**src/rtl/vga_scan_driver.sv**
```systemverilog
// Raster scan generator: h/v counters, palette lookup and VGA sync generation.
// All video outputs are registered one cycle after the counters they describe.
module vga_scan_driver #(
  parameter int H_ACTIVE = 640,
  parameter int H_FP     = 16,
  parameter int H_SYNC   = 96,
  parameter int H_BP     = 48,
  parameter int V_ACTIVE = 480,
  parameter int V_FP     = 10,
  parameter int V_SYNC   = 2,
  parameter int V_BP     = 33,
  parameter bit SYNC_POL = 1'b0
) (
  input  logic        clk,
  input  logic        rst,
  input  logic        enable,
  input  logic [2:0]  color_in,
  output logic [15:0] pixel_x,
  output logic [15:0] pixel_y,
  output logic [7:0]  rgb,
  output logic        hsync,
  output logic        vsync,
  output logic        vblank,
  output logic        frame_tick
);

  localparam int H_TOTAL = H_ACTIVE + H_FP + H_SYNC + H_BP;
  localparam int V_TOTAL = V_ACTIVE + V_FP + V_SYNC + V_BP;
  localparam int HW = $clog2(H_TOTAL);
  localparam int VW = $clog2(V_TOTAL);

  localparam logic [HW-1:0] H_MAX      = HW'(H_TOTAL - 1);
  localparam logic [HW-1:0] H_ACT      = HW'(H_ACTIVE);
  localparam logic [HW-1:0] H_SYNC_BEG = HW'(H_ACTIVE + H_FP);
  localparam logic [HW-1:0] H_SYNC_END = HW'(H_ACTIVE + H_FP + H_SYNC - 1);
  localparam logic [VW-1:0] V_MAX      = VW'(V_TOTAL - 1);
  localparam logic [VW-1:0] V_ACT      = VW'(V_ACTIVE);
  localparam logic [VW-1:0] V_SYNC_BEG = VW'(V_ACTIVE + V_FP);
  localparam logic [VW-1:0] V_SYNC_END = VW'(V_ACTIVE + V_FP + V_SYNC - 1);

  logic [HW-1:0] h_cnt;
  logic [VW-1:0] v_cnt;

  logic [7:0] rgb_nxt;
  logic       hsync_nxt;
  logic       vsync_nxt;
  logic       vblank_nxt;
  logic       tick_nxt;
  logic       active;

  function automatic logic [7:0] pal(input logic [2:0] idx);
    case (idx)
      3'd0:    pal = 8'h00;
      3'd1:    pal = 8'hE0;
      3'd2:    pal = 8'h03;
      3'd3:    pal = 8'h1C;
      3'd4:    pal = 8'hFC;
      3'd5:    pal = 8'hB6;
      3'd6:    pal = 8'hE3;
      default: pal = 8'hFF;
    endcase
  endfunction

  // Disabling the scan parks both counters at the origin.
  always_ff @(posedge clk or negedge rst) begin
    if (!rst) begin
      h_cnt <= '0;
      v_cnt <= '0;
    end else if (!enable) begin
      h_cnt <= '0;
      v_cnt <= '0;
    end else if (h_cnt == H_MAX) begin
      h_cnt <= '0;
      v_cnt <= (v_cnt == V_MAX) ? '0 : v_cnt + 1'b1;
    end else begin
      h_cnt <= h_cnt + 1'b1;
    end
  end

  always_comb begin
    active     = (h_cnt < H_ACT) && (v_cnt < V_ACT);
    rgb_nxt    = active ? pal(color_in) : 8'h00;
    hsync_nxt  = ((h_cnt >= H_SYNC_BEG) && (h_cnt <= H_SYNC_END)) ? SYNC_POL : ~SYNC_POL;
    vsync_nxt  = ((v_cnt >= V_SYNC_BEG) && (v_cnt <= V_SYNC_END)) ? SYNC_POL : ~SYNC_POL;
    vblank_nxt = (v_cnt >= V_ACT);
    tick_nxt   = (h_cnt == '0) && (v_cnt == V_ACT);
  end

  // Output stage shares one cycle of delay so sync, blanking and colour stay aligned.
  always_ff @(posedge clk or negedge rst) begin
    if (!rst) begin
      rgb        <= 8'h00;
      hsync      <= ~SYNC_POL;
      vsync      <= ~SYNC_POL;
      vblank     <= 1'b0;
      frame_tick <= 1'b0;
    end else if (!enable) begin
      rgb        <= 8'h00;
      hsync      <= ~SYNC_POL;
      vsync      <= ~SYNC_POL;
      vblank     <= 1'b0;
      frame_tick <= 1'b0;
    end else begin
      rgb        <= rgb_nxt;
      hsync      <= hsync_nxt;
      vsync      <= vsync_nxt;
      vblank     <= vblank_nxt;
      frame_tick <= tick_nxt;
    end
  end

  assign pixel_x = {{(16-HW){1'b0}}, h_cnt};
  assign pixel_y = {{(16-VW){1'b0}}, v_cnt};

endmodule

```
**config.mk**
```make
export PLATFORM = ihp-sg13g2
export DESIGN_NAME = vga_scan_driver
export DESIGN_NICKNAME = d
export VERILOG_FILES = /design/src/rtl/vga_scan_driver.sv
export SDC_FILE = /design/constraint.sdc
export NUM_CORES = 1
export LEC_CHECK = 0
export BUFFER_PORTS_ARGS = -buffer_cell sg13g2_buf_2
export CORE_UTILIZATION = 25
export DETAILED_ROUTE_END_ITERATION = 12
export GPL_TIMING_DRIVEN = 0
export PLACE_DENSITY = 0.47
export SLEW_MARGIN = 20
export SYNTH_ARGS = -nofsm -noshare
export SYNTH_HDL_FRONTEND = slang
export SYNTH_SLANG_ARGS = --single-unit
```
**constraint.sdc**
```tcl
create_clock -name clk -period 1.45 [get_ports clk]
set_input_delay 0.0725 -clock clk [delete_from_list [all_inputs] [get_ports clk]]
set_output_delay 0.0725 -clock clk [all_outputs]
set_load 0.01 [all_outputs]
```
# Word level (Yosys, flattened, before mapping)

Cells that the tools add are included.

Output and inout port bits: 44
Flip-flop bits (word level): 32
Bits of input ports: 6
Logic and storage cells: 46

Add/subtract/negate cells: 2
Magnitude comparators: 7
Eq/ne operators: 10
Multiplexer cells: 14
Reduce and logical (&&, ||, !) cells: 6

Operator list:

| kind                                                                                 | count |
|---|---|
| 8-bit one-hot mux with 7 select lines                                                | 1 |
| 10-bit 2-to-1 mux                                                                    | 5 |
| 10-bit by 1-bit adder with 10-bit output, second input constant                      | 2 |
| 10-bit == test, second input constant                                                | 2 |
| 10-bit by 9-bit greater-or-equal comparator with 1-bit output, second input constant | 2 |
| 8-bit 2-to-1 mux                                                                     | 2 |
| 10-bit by 9-bit == test with 1-bit output, second input constant                     | 1 |
| 10-bit greater-or-equal comparator, second input constant                            | 1 |
| 10-bit <= comparator, second input constant                                          | 1 |
| 10-bit by 9-bit <= comparator with 1-bit output, second input constant               | 1 |
| 10-bit logical NOT                                                                   | 1 |
| 10-bit less-than comparator, second input constant                                   | 1 |
| 10-bit by 9-bit less-than comparator with 1-bit output, second input constant        | 1 |
| 3-bit == test, second input constant                                                 | 3 |
| 3-bit by 2-bit == test with 1-bit output, second input constant                      | 2 |
| 1-bit 2-to-1 mux                                                                     | 6 |
| 1-bit logical AND                                                                    | 4 |
| 3-bit by 1-bit == test with 1-bit output, second input constant                      | 1 |
| 3-bit logical NOT                                                                    | 1 |
| 2-bit by 1-bit inequality test with 1-bit output, second input constant              | 1 |

# Depth between registers and ports, before layout

Gate-level depths: netlist of run 1.

Depth after elaboration: 4
Depth in mapped cells: 6
Gate-level depth less buffers: 4

# Least setup slack after synthesis of run 1

OpenSTA, ideal clock, no wires.

Kind: flip-flop to flip-flop
Start: register h_cnt[1]
End: register v_cnt[8]
Library setup time: 0.122 ns
Cell stages (with the launch flop): 6
Arrival time: 1.069 ns
Period minus slack after synthesis: 1.191 ns
Buffers on the path: 1
Path slack: 0.259 ns
Required time: 1.328 ns
Path through: dfrbpq_1 and4_1 buf_8 nand4_1 nor4_1 mux2_1

Longest elaborated chain between the ends: 2

RTL lines:

| element                                                    | RTL line | source |
|---|---|---|
| from (decl)                                                | 41       | `logic [HW-1:0] h_cnt;` |
| from (signal assigned)                                     | 76       | `h_cnt <= h_cnt + 1'b1;` |
| 10-bit == test                                             | 72       | `end else if (h_cnt == H_MAX) begin` |
| 2-bit by 1-bit inequality test with 1-bit output (no line) | -        |  |
| to (signal assigned)                                       | 74       | `v_cnt <= (v_cnt == V_MAX) ? '0 : v_cnt + 1'b1;` |
| to (decl)                                                  | 42       | `logic [VW-1:0] v_cnt;` |

Every way passes these cells.
A chain may end at the register's enable or synchronous reset.

# Final worst setup path of run 1

Start: register h_cnt[5]
End: register v_cnt[7]

Same word-level chain as after synthesis.

==> results.py, run 1 <==
metrics = {
    "timing": {
        "fin_worst_skew_ns": 0.00442,
        "max_freq_mhz": 760,
        "worst_pin_slew_ns": 0.269,
        "period_share_pct": 90.8,
        "drv_slew": 0,
        "period_minus_slack_ns": 1.32,
        "rsz0062_at_grt": "false",
        "slew_headroom_pct": 89.3,
        "finalHoldViolCount": 0,
        "drv_fanout": 0,
        "fin_ws_ns": 0.134,
        "setup_viol": 0,
    },
    "worst_hold_path": {
        "min_path_type": "in2reg",
    },
    "run_status": {
        "outcome": "finished, final reports clean",
    },
    "finish": {
        "syn_to_final_growth_pct": 23.4,
        "drive_above_1_share_pct": 21.9,
        "multiInputGateArea_um2": 1170,
        "regArea_um2": 1470,
        "layout_commonest_cell": "buf_2",
        "layout_common_cells": "buf_2 (37), dfrbpq_1 (30), buf_1 (29), nor2_1 (22)",
        "nFillCells": 756,
        "final_nets": 253,
        "layoutNonFillerInstCount": 247,
        "n_antenna_cell": 0,
    },
    "placed_design": {
        "place_inst": 232,
        "hpwl_um": 4430,
        "finalWeightedCongestion": 0.515,
        "port_buffers": 36,
        "place_ws_ns": -0.0698,
    },
    "die": {
        "die_h_um": 142,
        "io_pins": 50,
        "start_util_pct": 26.3,
        "taps": 0,
        "dieWidth_um": 142,
        "core_um2": 10900,
        "num_rows": 27,
        "die-area_um2": 20200,
    },
    "routing": {
        "num_vias": 1315,
        "wl_metal2_um": 2930,
        "dr_wl_metal3_um": 2820,
        "avgRoutedWirePerCell_um": 23.4,
        "wl_metal4_um": 39,
        "drtAntennaViolNets": 0,
        "firstDrtPassIters": 4,
        "viasPerCell": 5.32,
        "drt_iter0_drc": 81,
        "drc_errors": 0,
        "finalWirelength_um": 5790,
    },
    "worst_setup_path": {
        "crit_arrival_ns": 1.43,
        "crit_path_start_kind": "flip-flop",
        "end_kind": "flip-flop",
        "crit_path_max_incr_delay_ns": 0.19,
        "cp.required_ns": 1.56,
        "cp.buffers_inverters": 3,
        "crit_slowest_cell": "dfrbpq_1",
        "crit_chain": "buf_1, nor3_2, nand4_1, buf_2, buf_1, nor3_1, mux2_1",
        "crit_type": "reg2reg",
        "path_common_cell": "buf_1",
        "regToRegSetupSlack_ns": 0.13,
        "crit_fanout": 8,
        "cp_top_family": "simple AND/OR/NAND/NOR gates",
    },
    "global_routing": {
        "antenna_found_initial": 0,
        "grt_max_degree": 9,
        "grt-ovfl-total": 0,
        "first_global_vias": 1431,
        "grt_pass1_wl_um": 9280,
        "grt.total_usage_pct": 4.24,
    },
    "power": {
        "powerDensity_nw_per_um2": 469,
        "leakagePower_nw": 468,
        "ir_worst_vdd_v": 0.00468,
    },
    "flow_run": {
        "cap_violations": 0,
    },
    "synth": {
        "ys_seq_area_share_pct": 51.4,
        "ys_warn_count": 1,
        "avgSynthCellArea_um2": 16.4,
        "syn_inst": 174,
        "ys.flop_type": "dfrbpq_1",
        "synth.distinct_cells": 28,
        "netlist_area_um2": 2860,
        "ys_ff_latch": 30,
    },
    "clock_tree": {
        "hold_buffers": 0,
        "cts_num_sinks": 30,
        "clock_latency_ns": 0.22,
        "cts_tree": "done",
        "cts_buffers": 9,
        "clock_path_buffers": 2,
        "cts-root-buf": "buf_4",
        "clk_pin_slew_ns": 0.04,
        "htreeDepth": 3,
    },
}
==> cells in the mapped netlist (2+ instances only) <==
master / n / share of area, %
buf_4: 3 / 1.5
nor4_1: 7 / 2.7
nand2b_1: 2 / 0.63
nor2b_1: 3 / 0.95
a21oi_1: 9 / 2.9
nand2_1: 8 / 2.0
xnor2_1: 4 / 2.0
nor3_1: 3 / 0.95
o21ai_1: 10 / 3.2
or2_1: 2 / 0.63
and4_1: 3 / 1.5
dfrbpq_1: 30 / 51
nand3_1: 8 / 2.5
or3_1: 3 / 1.3
inv_1: 9 / 1.7
mux2_1: 4 / 2.5
xor2_1: 5 / 2.5
and2_1: 8 / 2.5
buf_1: 15 / 3.8
nor2_1: 22 / 5.6
nand3b_1: 3 / 1.3
nand4_1: 7 / 2.7
==> where the power goes <==
part           total, mW  switching (mW)  internal [mW]
logic             0.0873          0.0521         0.0351
registers           1.14         0.00802           1.14
clock network      0.426           0.195          0.230
total               1.66           0.255           1.40
==> final timing paths <==
path / cells past startpoint / end / startpoint
worst max-delay path: 7 / v_cnt[7] / h_cnt[5]
worst min-delay path: 3 / rgb[0] / color_in[1]
worst max register to register: 7 / v_cnt[7] / h_cnt[5]
worst min register to register: 1 / h_cnt[0] / h_cnt[0]
max in group asynchronous: 4 / rgb[4] / rst
min in group asynchronous: 2 / vblank / rst
==> state kept, by name, summed over array words and instances (netlist names) <==
signal / count
frame_tick: 1
h_cnt: 10
hsync: 1
rgb: 6
v_cnt: 10
vblank: 1
vsync: 1
==> timing repair <==
action	CTS	global route
pin swaps	1	2
resized for setup	0	1
setup buffers	3	1
setup endpoints to repair	6	6
==> worst reg2reg max path: stages (launching register included) <==
cell and delay (ns):
dfrbpq_1 0.19, buf_1 0.14, nor3_2 0.15, nand4_1 0.18, buf_2 0.14, buf_1 0.08
nor3_1 0.12, mux2_1 0.19
==> per-layer routing <==
metal	vias to the layer above	track usage [%]	share of wire, %
Metal4	0	0	0.67
Metal3	10	7.11	49
Metal5	-	0	0
Metal1	739	-	-
Metal2	566	10.2	51
==> cells by family (layout without fill, tap and decap cells) <==
| group | count (synthesis) | after routing | share of synthesized area, % |
|---|---|---|---|
| AOI/OAI and AO/OA | 20 | 20 | 6.53 |
| xor gates and xnor gates | 9 | 9 | 4.57 |
| buffers and inverters | 28 | 90 | 7.86 |
| DFF | 30 | 30 | 51.4 |
| muxes | 4 | 4 | 2.54 |
| other | 1 | 12 | 0.254 |
| and+or+nand+nor | 82 | 82 | 26.9 |
==> metrics by stage <==
stage	cell area (um2)	TNS [ns]	total power, mW	hold WS (ns)	util [%]
after CTS	3510	0	1.68	0.0202	32.3
after global placement	3270	0	1.24	0.259	30.0
after global routing	3530	0	1.72	0.0272	32.5
after detailed placement	3350	-0.246	1.24	0.260	30.8
final	3530	0	1.66	0.0281	32.5
after floorplan	2940	0	1.20	0.160	-
==> final cells by class <==
| class | count | share of cell area, % |
|---|---|---|
| tie cells | 12 | 2.47 |
| clock inverters | 2 | 0.308 |
| repair buffers | 51 | 12.4 |
| multi-input cells | 115 | 33.1 |
| plain buffers | 19 | 4.98 |
| flip-flops and latches | 30 | 41.6 |
| clock buffers | 9 | 3.70 |
| inverters | 9 | 1.39 |
No activity file was read; power rests on OpenSTA's default activity.
==> run 2, diff against run 1 <==
==> constraint.sdc (replaced) <==
create_clock -name clk -period 1.45 [get_ports clk]
set_input_delay 0.0725 -clock clk [delete_from_list [all_inputs] [get_ports clk]]
set_output_delay 0.0725 -clock clk [all_outputs]
set_load 0.1 [all_outputs]
==> results.py, run 2 (same netlist as run 1, synthesis figures left out) <==
metrics = {
    "run_status": {
        "outcome": "finished, final reports clean",
    },
    "power": {
        "p_seq_share_pct": 62.3,
        "p_clk_share_pct": 26.4,
        "ir_worst_vdd_v": 0.00268,
        "p_sw_uw": 395,
        "netSwitchingFraction_pct": 21.5,
        "leakagePower_nw": 463,
        "powerDensity_nw_per_um2": 515,
        "cell_internal_pwr_mw": 1.44,
        "combPwrFrac_pct": 11.3,
        "total_power_mw": 1.84,
    },
    "finish": {
        "largestRegisters": "h_cnt (10), v_cnt (10), rgb (6)",
        "layout_common_cells": "buf_2 (38), buf_1 (34), dfrbpq_1 (26), nor2_1 (22)",
        "multiInputGateArea_um2": 1160,
        "layout_commonest_cell": "buf_2",
        "nFillCells": 752,
        "layoutNonFillerInstCount": 253,
        "syn_to_final_growth_pct": 24.9,
        "drive_above_1_share_pct": 22.9,
        "n_antenna_cell": 0,
        "fin_util_pct": 32.8,
        "regArea_um2": 1480,
        "final_nets": 254,
    },
    "routing": {
        "num_vias": 1332,
        "viasPerCell": 5.26,
        "avgRoutedWirePerCell_um": 23.1,
        "drc_errors": 0,
        "finalWirelength_um": 5840,
        "drt_iter0_drc": 77,
        "firstDrtPassIters": 4,
        "drtAntennaViolNets": 0,
    },
    "global_routing": {
        "grt_max_degree": 9,
        "grt.total_usage_pct": 4.20,
        "grt_pass1_wl_um": 9070,
        "antenna_found_initial": 0,
        "grt-ovfl-total": 0,
        "first_global_vias": 1438,
    },
    "die": {
        "start_util_pct": 26.3,
        "die_h_um": 142,
        "num_rows": 27,
        "io_pins": 50,
        "dieWidth_um": 142,
        "core_um2": 10900,
        "die-area_um2": 20200,
        "taps": 0,
    },
    "worst_hold_path": {
        "min_path_cells": 3,
        "holdPathEnd": "rgb[0]",
        "min_path_type": "in2reg",
        "min_from": "color_in[1]",
    },
    "worst_setup_path": {
        "crit_arrival_ns": 1.44,
        "crit_path_start_kind": "flip-flop",
        "rr_endpoint": "v_cnt[8]",
        "crit_type": "reg2reg",
        "regToRegSetupSlack_ns": 0.12,
        "crit_fanout": 8,
        "end_kind": "flip-flop",
        "r2r_cells": 6,
        "r2r-start": "h_cnt[5]",
        "cp.required_ns": 1.56,
    },
    "timing": {
        "max_freq_mhz": 753,
        "period_minus_slack_ns": 1.33,
        "drv_fanout": 0,
        "worst_pin_slew_ns": 0.232,
        "period_share_pct": 91.6,
        "fin_worst_skew_ns": 0.00673,
        "setup_viol": 0,
        "rsz0062_at_grt": "false",
        "tns_ns": 0,
        "slew_headroom_pct": 90.7,
        "finalHoldViolCount": 0,
        "drv_slew": 0,
    },
    "clock_tree": {
        "cts-root-buf": "buf_4",
        "clock_path_buffers": 2,
        "htreeDepth": 3,
        "cts_buffers": 9,
        "cts_num_sinks": 30,
        "hold_buffers": 0,
        "clock_latency_ns": 0.23,
        "cts_tree": "done",
        "clk_pin_slew_ns": 0.04,
    },
    "placed_design": {
        "place_inst": 232,
        "hpwl_um": 4480,
        "port_buffers": 36,
        "finalWeightedCongestion": 0.499,
    },
    "flow_run": {
        "cap_violations": 0,
    },
}
run 2: cell count changes in the layout (fill, tap and decap cells not counted), sizes merged:
cell	delta
buf	+6
run 2: power groups by stage:
stage          combinational, mW  clock, mW  sequential (mW)
2_1_floorplan              0.105          0             1.22
3_3_place_gp               0.202          0             1.16
3_5_place_dp               0.207          0             1.16
4_1_cts                    0.208      0.499             1.15
5_1_grt                    0.220      0.541             1.15
6_report                   0.207      0.486             1.15
run 2: final cells by class:
class / count / area share [%]
sequential: 30 / 41.3
multi-input combinational: 115 / 32.5
timing repair buffer: 52 / 12.5
buffer: 19 / 4.93
clock buffer: 14 / 4.67
tie: 12 / 2.44
inverter: 9 / 1.37
clock inverter: 2 / 0.305
run 2: how the worst max path moves through the flow:
stage / from / to / slack [ns] / depth (start not counted)
final: h_cnt[5] / v_cnt[8] / 0.12 / 6
after detailed placement: h_cnt[5] / v_cnt[3] / -0.14 / 7
after floorplan: h_cnt[8] / v_cnt[8] / 0.05 / 4
after global routing: h_cnt[5] / v_cnt[8] / 0.01 / 6
after CTS: h_cnt[5] / v_cnt[3] / 0.07 / 7
after global placement: h_cnt[5] / v_cnt[8] / 0.08 / 4
run 2: metal layers:
layer   GRT usage [%]  wire length (um)  vias to the layer above
Metal5              0                 0                        -
Metal3           6.92              2830                       10
Metal4              0                39                        0
Metal1              -                 -                      745
Metal2           10.2              2970                      577
run 2: worst max-delay path, cell delays in order (launching register included):
cell	delay [ns]
dfrbpq_1	0.19
buf_1	0.14
nor3_2	0.16
nand4_1	0.20
buf_1	0.14
nor4_1	0.19
mux2_1	0.20
run 2: repair_timing:
action,4_1_cts,5_1_grt
pin swaps,1,3
setup buffers,1,4
resized for setup,0,1
setup endpoints to repair,6,7
run 2: metrics by stage:
stage / worst slack (ns) / instance area, um2 / hold slack, ns
finish: 0.122 / 3570 / 0.0293
global route: 0.0143 / 3570 / 0.0169
CTS: 0.0686 / 3540 / 0.0270
detailed placement: -0.140 / 3350 / 0.265
global placement: 0.0762 / 3270 / 0.261
floorplan: 0.0540 / 2950 / 0.160
==> run 3, diff against run 2 <==
--- a/config.mk
+++ b/config.mk
@@ -10,6 +10,7 @@
 export DETAILED_ROUTE_END_ITERATION = 12
 export GPL_TIMING_DRIVEN = 0
 export PLACE_DENSITY = 0.47
+export SETUP_SLACK_MARGIN = 0.15
 export SLEW_MARGIN = 20
 export SYNTH_ARGS = -nofsm -noshare
 export SYNTH_HDL_FRONTEND = slang
==> results.py, run 3 (same netlist as run 1, synthesis figures left out) <==
metrics = {
    "finish": {
        "largestRegisters": "h_cnt (10), v_cnt (10), rgb (6)",
        "layout_commonest_cell": "buf_2",
        "drive_above_1_share_pct": 28.0,
        "layout_common_cells": "buf_2 (38), buf_1 (30), nor2_1 (22), dfrbpq_1 (16), dfrbpq_2 (14)",
        "final_nets": 252,
        "post-route-cell-area_um2": 3590,
        "n_antenna_cell": 0,
        "syn_to_final_growth_pct": 25.4,
        "nFillCells": 749,
    },
    "placed_design": {
        "hpwl_um": 4500,
        "port_buffers": 36,
        "finalWeightedCongestion": 0.491,
        "place_ws_ns": -0.117,
        "dpl-instance-area_um2": 3370,
    },
    "timing": {
        "fin_ws_ns": 0.236,
        "finalHoldViolCount": 0,
        "period_share_pct": 83.7,
        "period_minus_slack_ns": 1.21,
        "worst_pin_slew_ns": 0.257,
        "holdWs_ns": 0.0121,
        "max_freq_mhz": 824,
        "drv_slew": 0,
        "tns_ns": 0,
        "fin_worst_skew_ns": 0.00575,
        "setup_viol": 0,
        "slew_headroom_pct": 89.8,
        "drv_fanout": 0,
        "rsz0062_at_grt": "false",
    },
    "worst_setup_path": {
        "cp.buffers_inverters": 1,
        "cp_top_family": "simple AND/OR/NAND/NOR gates",
        "crit_start": "v_cnt[1]",
        "r2r-start": "v_cnt[1]",
        "end_kind": "flip-flop",
        "crit_path_max_incr_delay_ns": 0.24,
        "cp.required_ns": 1.56,
        "crit_arrival_ns": 1.32,
        "crit_path_start_kind": "flip-flop",
        "crit_slowest_cell": "nand3_1",
        "crit_chain": "buf_1, and2_1, nand3_1, nor3_1, mux2_1",
        "crit_type": "reg2reg",
        "crit_fanout": 8,
    },
    "global_routing": {
        "grt.total_usage_pct": 4.25,
        "grt_pass1_wl_um": 9270,
        "grt_max_degree": 9,
        "antenna_found_initial": 0,
        "first_global_vias": 1411,
        "grt-ovfl-total": 0,
    },
    "die": {
        "die-area_um2": 20200,
        "io_pins": 50,
        "dieWidth_um": 142,
        "num_rows": 27,
        "die_h_um": 142,
        "taps": 0,
        "core_um2": 10900,
        "start_util_pct": 26.3,
    },
    "routing": {
        "num_vias": 1331,
        "wl_metal4_um": 17,
        "drt_iter0_drc": 79,
        "wl_metal2_um": 3160,
        "viasPerCell": 5.32,
        "avgRoutedWirePerCell_um": 24.1,
        "firstDrtPassIters": 4,
        "dr_wl_metal3_um": 2840,
        "drc_errors": 0,
        "drtAntennaViolNets": 0,
        "finalWirelength_um": 6020,
    },
    "power": {
        "ir_worst_vdd_v": 0.00437,
        "powerDensity_nw_per_um2": 509,
        "total_power_mw": 1.83,
        "leakagePower_nw": 465,
    },
    "clock_tree": {
        "hold_buffers": 0,
        "clock_latency_ns": 0.22,
        "cts_num_sinks": 30,
        "clock_path_buffers": 2,
        "cts-root-buf": "buf_4",
        "cts_tree": "done",
        "clk_pin_slew_ns": 0.04,
        "cts_buffers": 9,
        "htreeDepth": 3,
    },
    "worst_hold_path": {
        "min_from": "enable",
        "min_path_type": "in2reg",
    },
    "run_status": {
        "outcome": "finished, final reports clean",
    },
    "flow_run": {
        "cap_violations": 0,
    },
}
-- run 3: changes by cell type in the layout (fill, tap and decap cells not counted), sizes merged --
cell,change
buf,-3
-- run 3: final timing paths --
path | cells past startpoint | end | slack, ns
worst max-delay path | 5 | v_cnt[6] | 0.24
worst min-delay path | 3 | h_cnt[9] | 0.01
worst max register to register | 5 | v_cnt[6] | 0.24
worst min register to register | 1 | h_cnt[0] | 0.29
max in group asynchronous | 4 | rgb[1] | 0.66
min in group asynchronous | 2 | v_cnt[4] | 0.22
-- run 3: power by group --
group / switching (mW) / internal, mW / total (mW)
clock network: 0.211 / 0.261 / 0.473
registers: 0.00795 / 1.14 / 1.15
logic: 0.171 / 0.0360 / 0.207
total: 0.390 / 1.44 / 1.83
-- run 3: routing by layer --
metal	up-vias	global-route usage (%)	share of wire, %
Metal4	0	0	0.28
Metal2	585	10.6	52
Metal3	5	6.79	47
Metal5	-	0	0
Metal1	741	-	-
-- run 3: cell type report --
| cell class | count | area, um2 | share of cell area, % |
|---|---|---|---|
| Tie cell | 12 | 87.1 | 2.43 |
| Multi-Input combinational cell | 115 | 1170 | 32.6 |
| Timing Repair Buffer | 50 | 439 | 12.2 |
| Clock inverter | 2 | 10.9 | 0.303 |
| Clock buffer | 13 | 160 | 4.45 |
| Sequential cell | 30 | 1500 | 41.7 |
| Inverter | 9 | 49.0 | 1.37 |
| Buffer | 19 | 176 | 4.91 |
-- run 3: timing repair --
item                                    in CTS  in global routing
setup buffers                                2                  1
pin swaps                                    3                  2
endpoints found under the setup margin      10                  7
gates resized for setup                      0                  5
-- run 3: per-stage QoR --
stage               instances  utilization, %
floorplan                 185               -
global placement          221            30.3
detailed placement        232            31.0
CTS                       249            32.7
global route              250            33.0
finish                    250            33.0
-- run 3: tightest hold or removal path: stages --
cell     delay, ns
buf_4         0.06
o21ai_1       0.04
a21oi_1       0.03
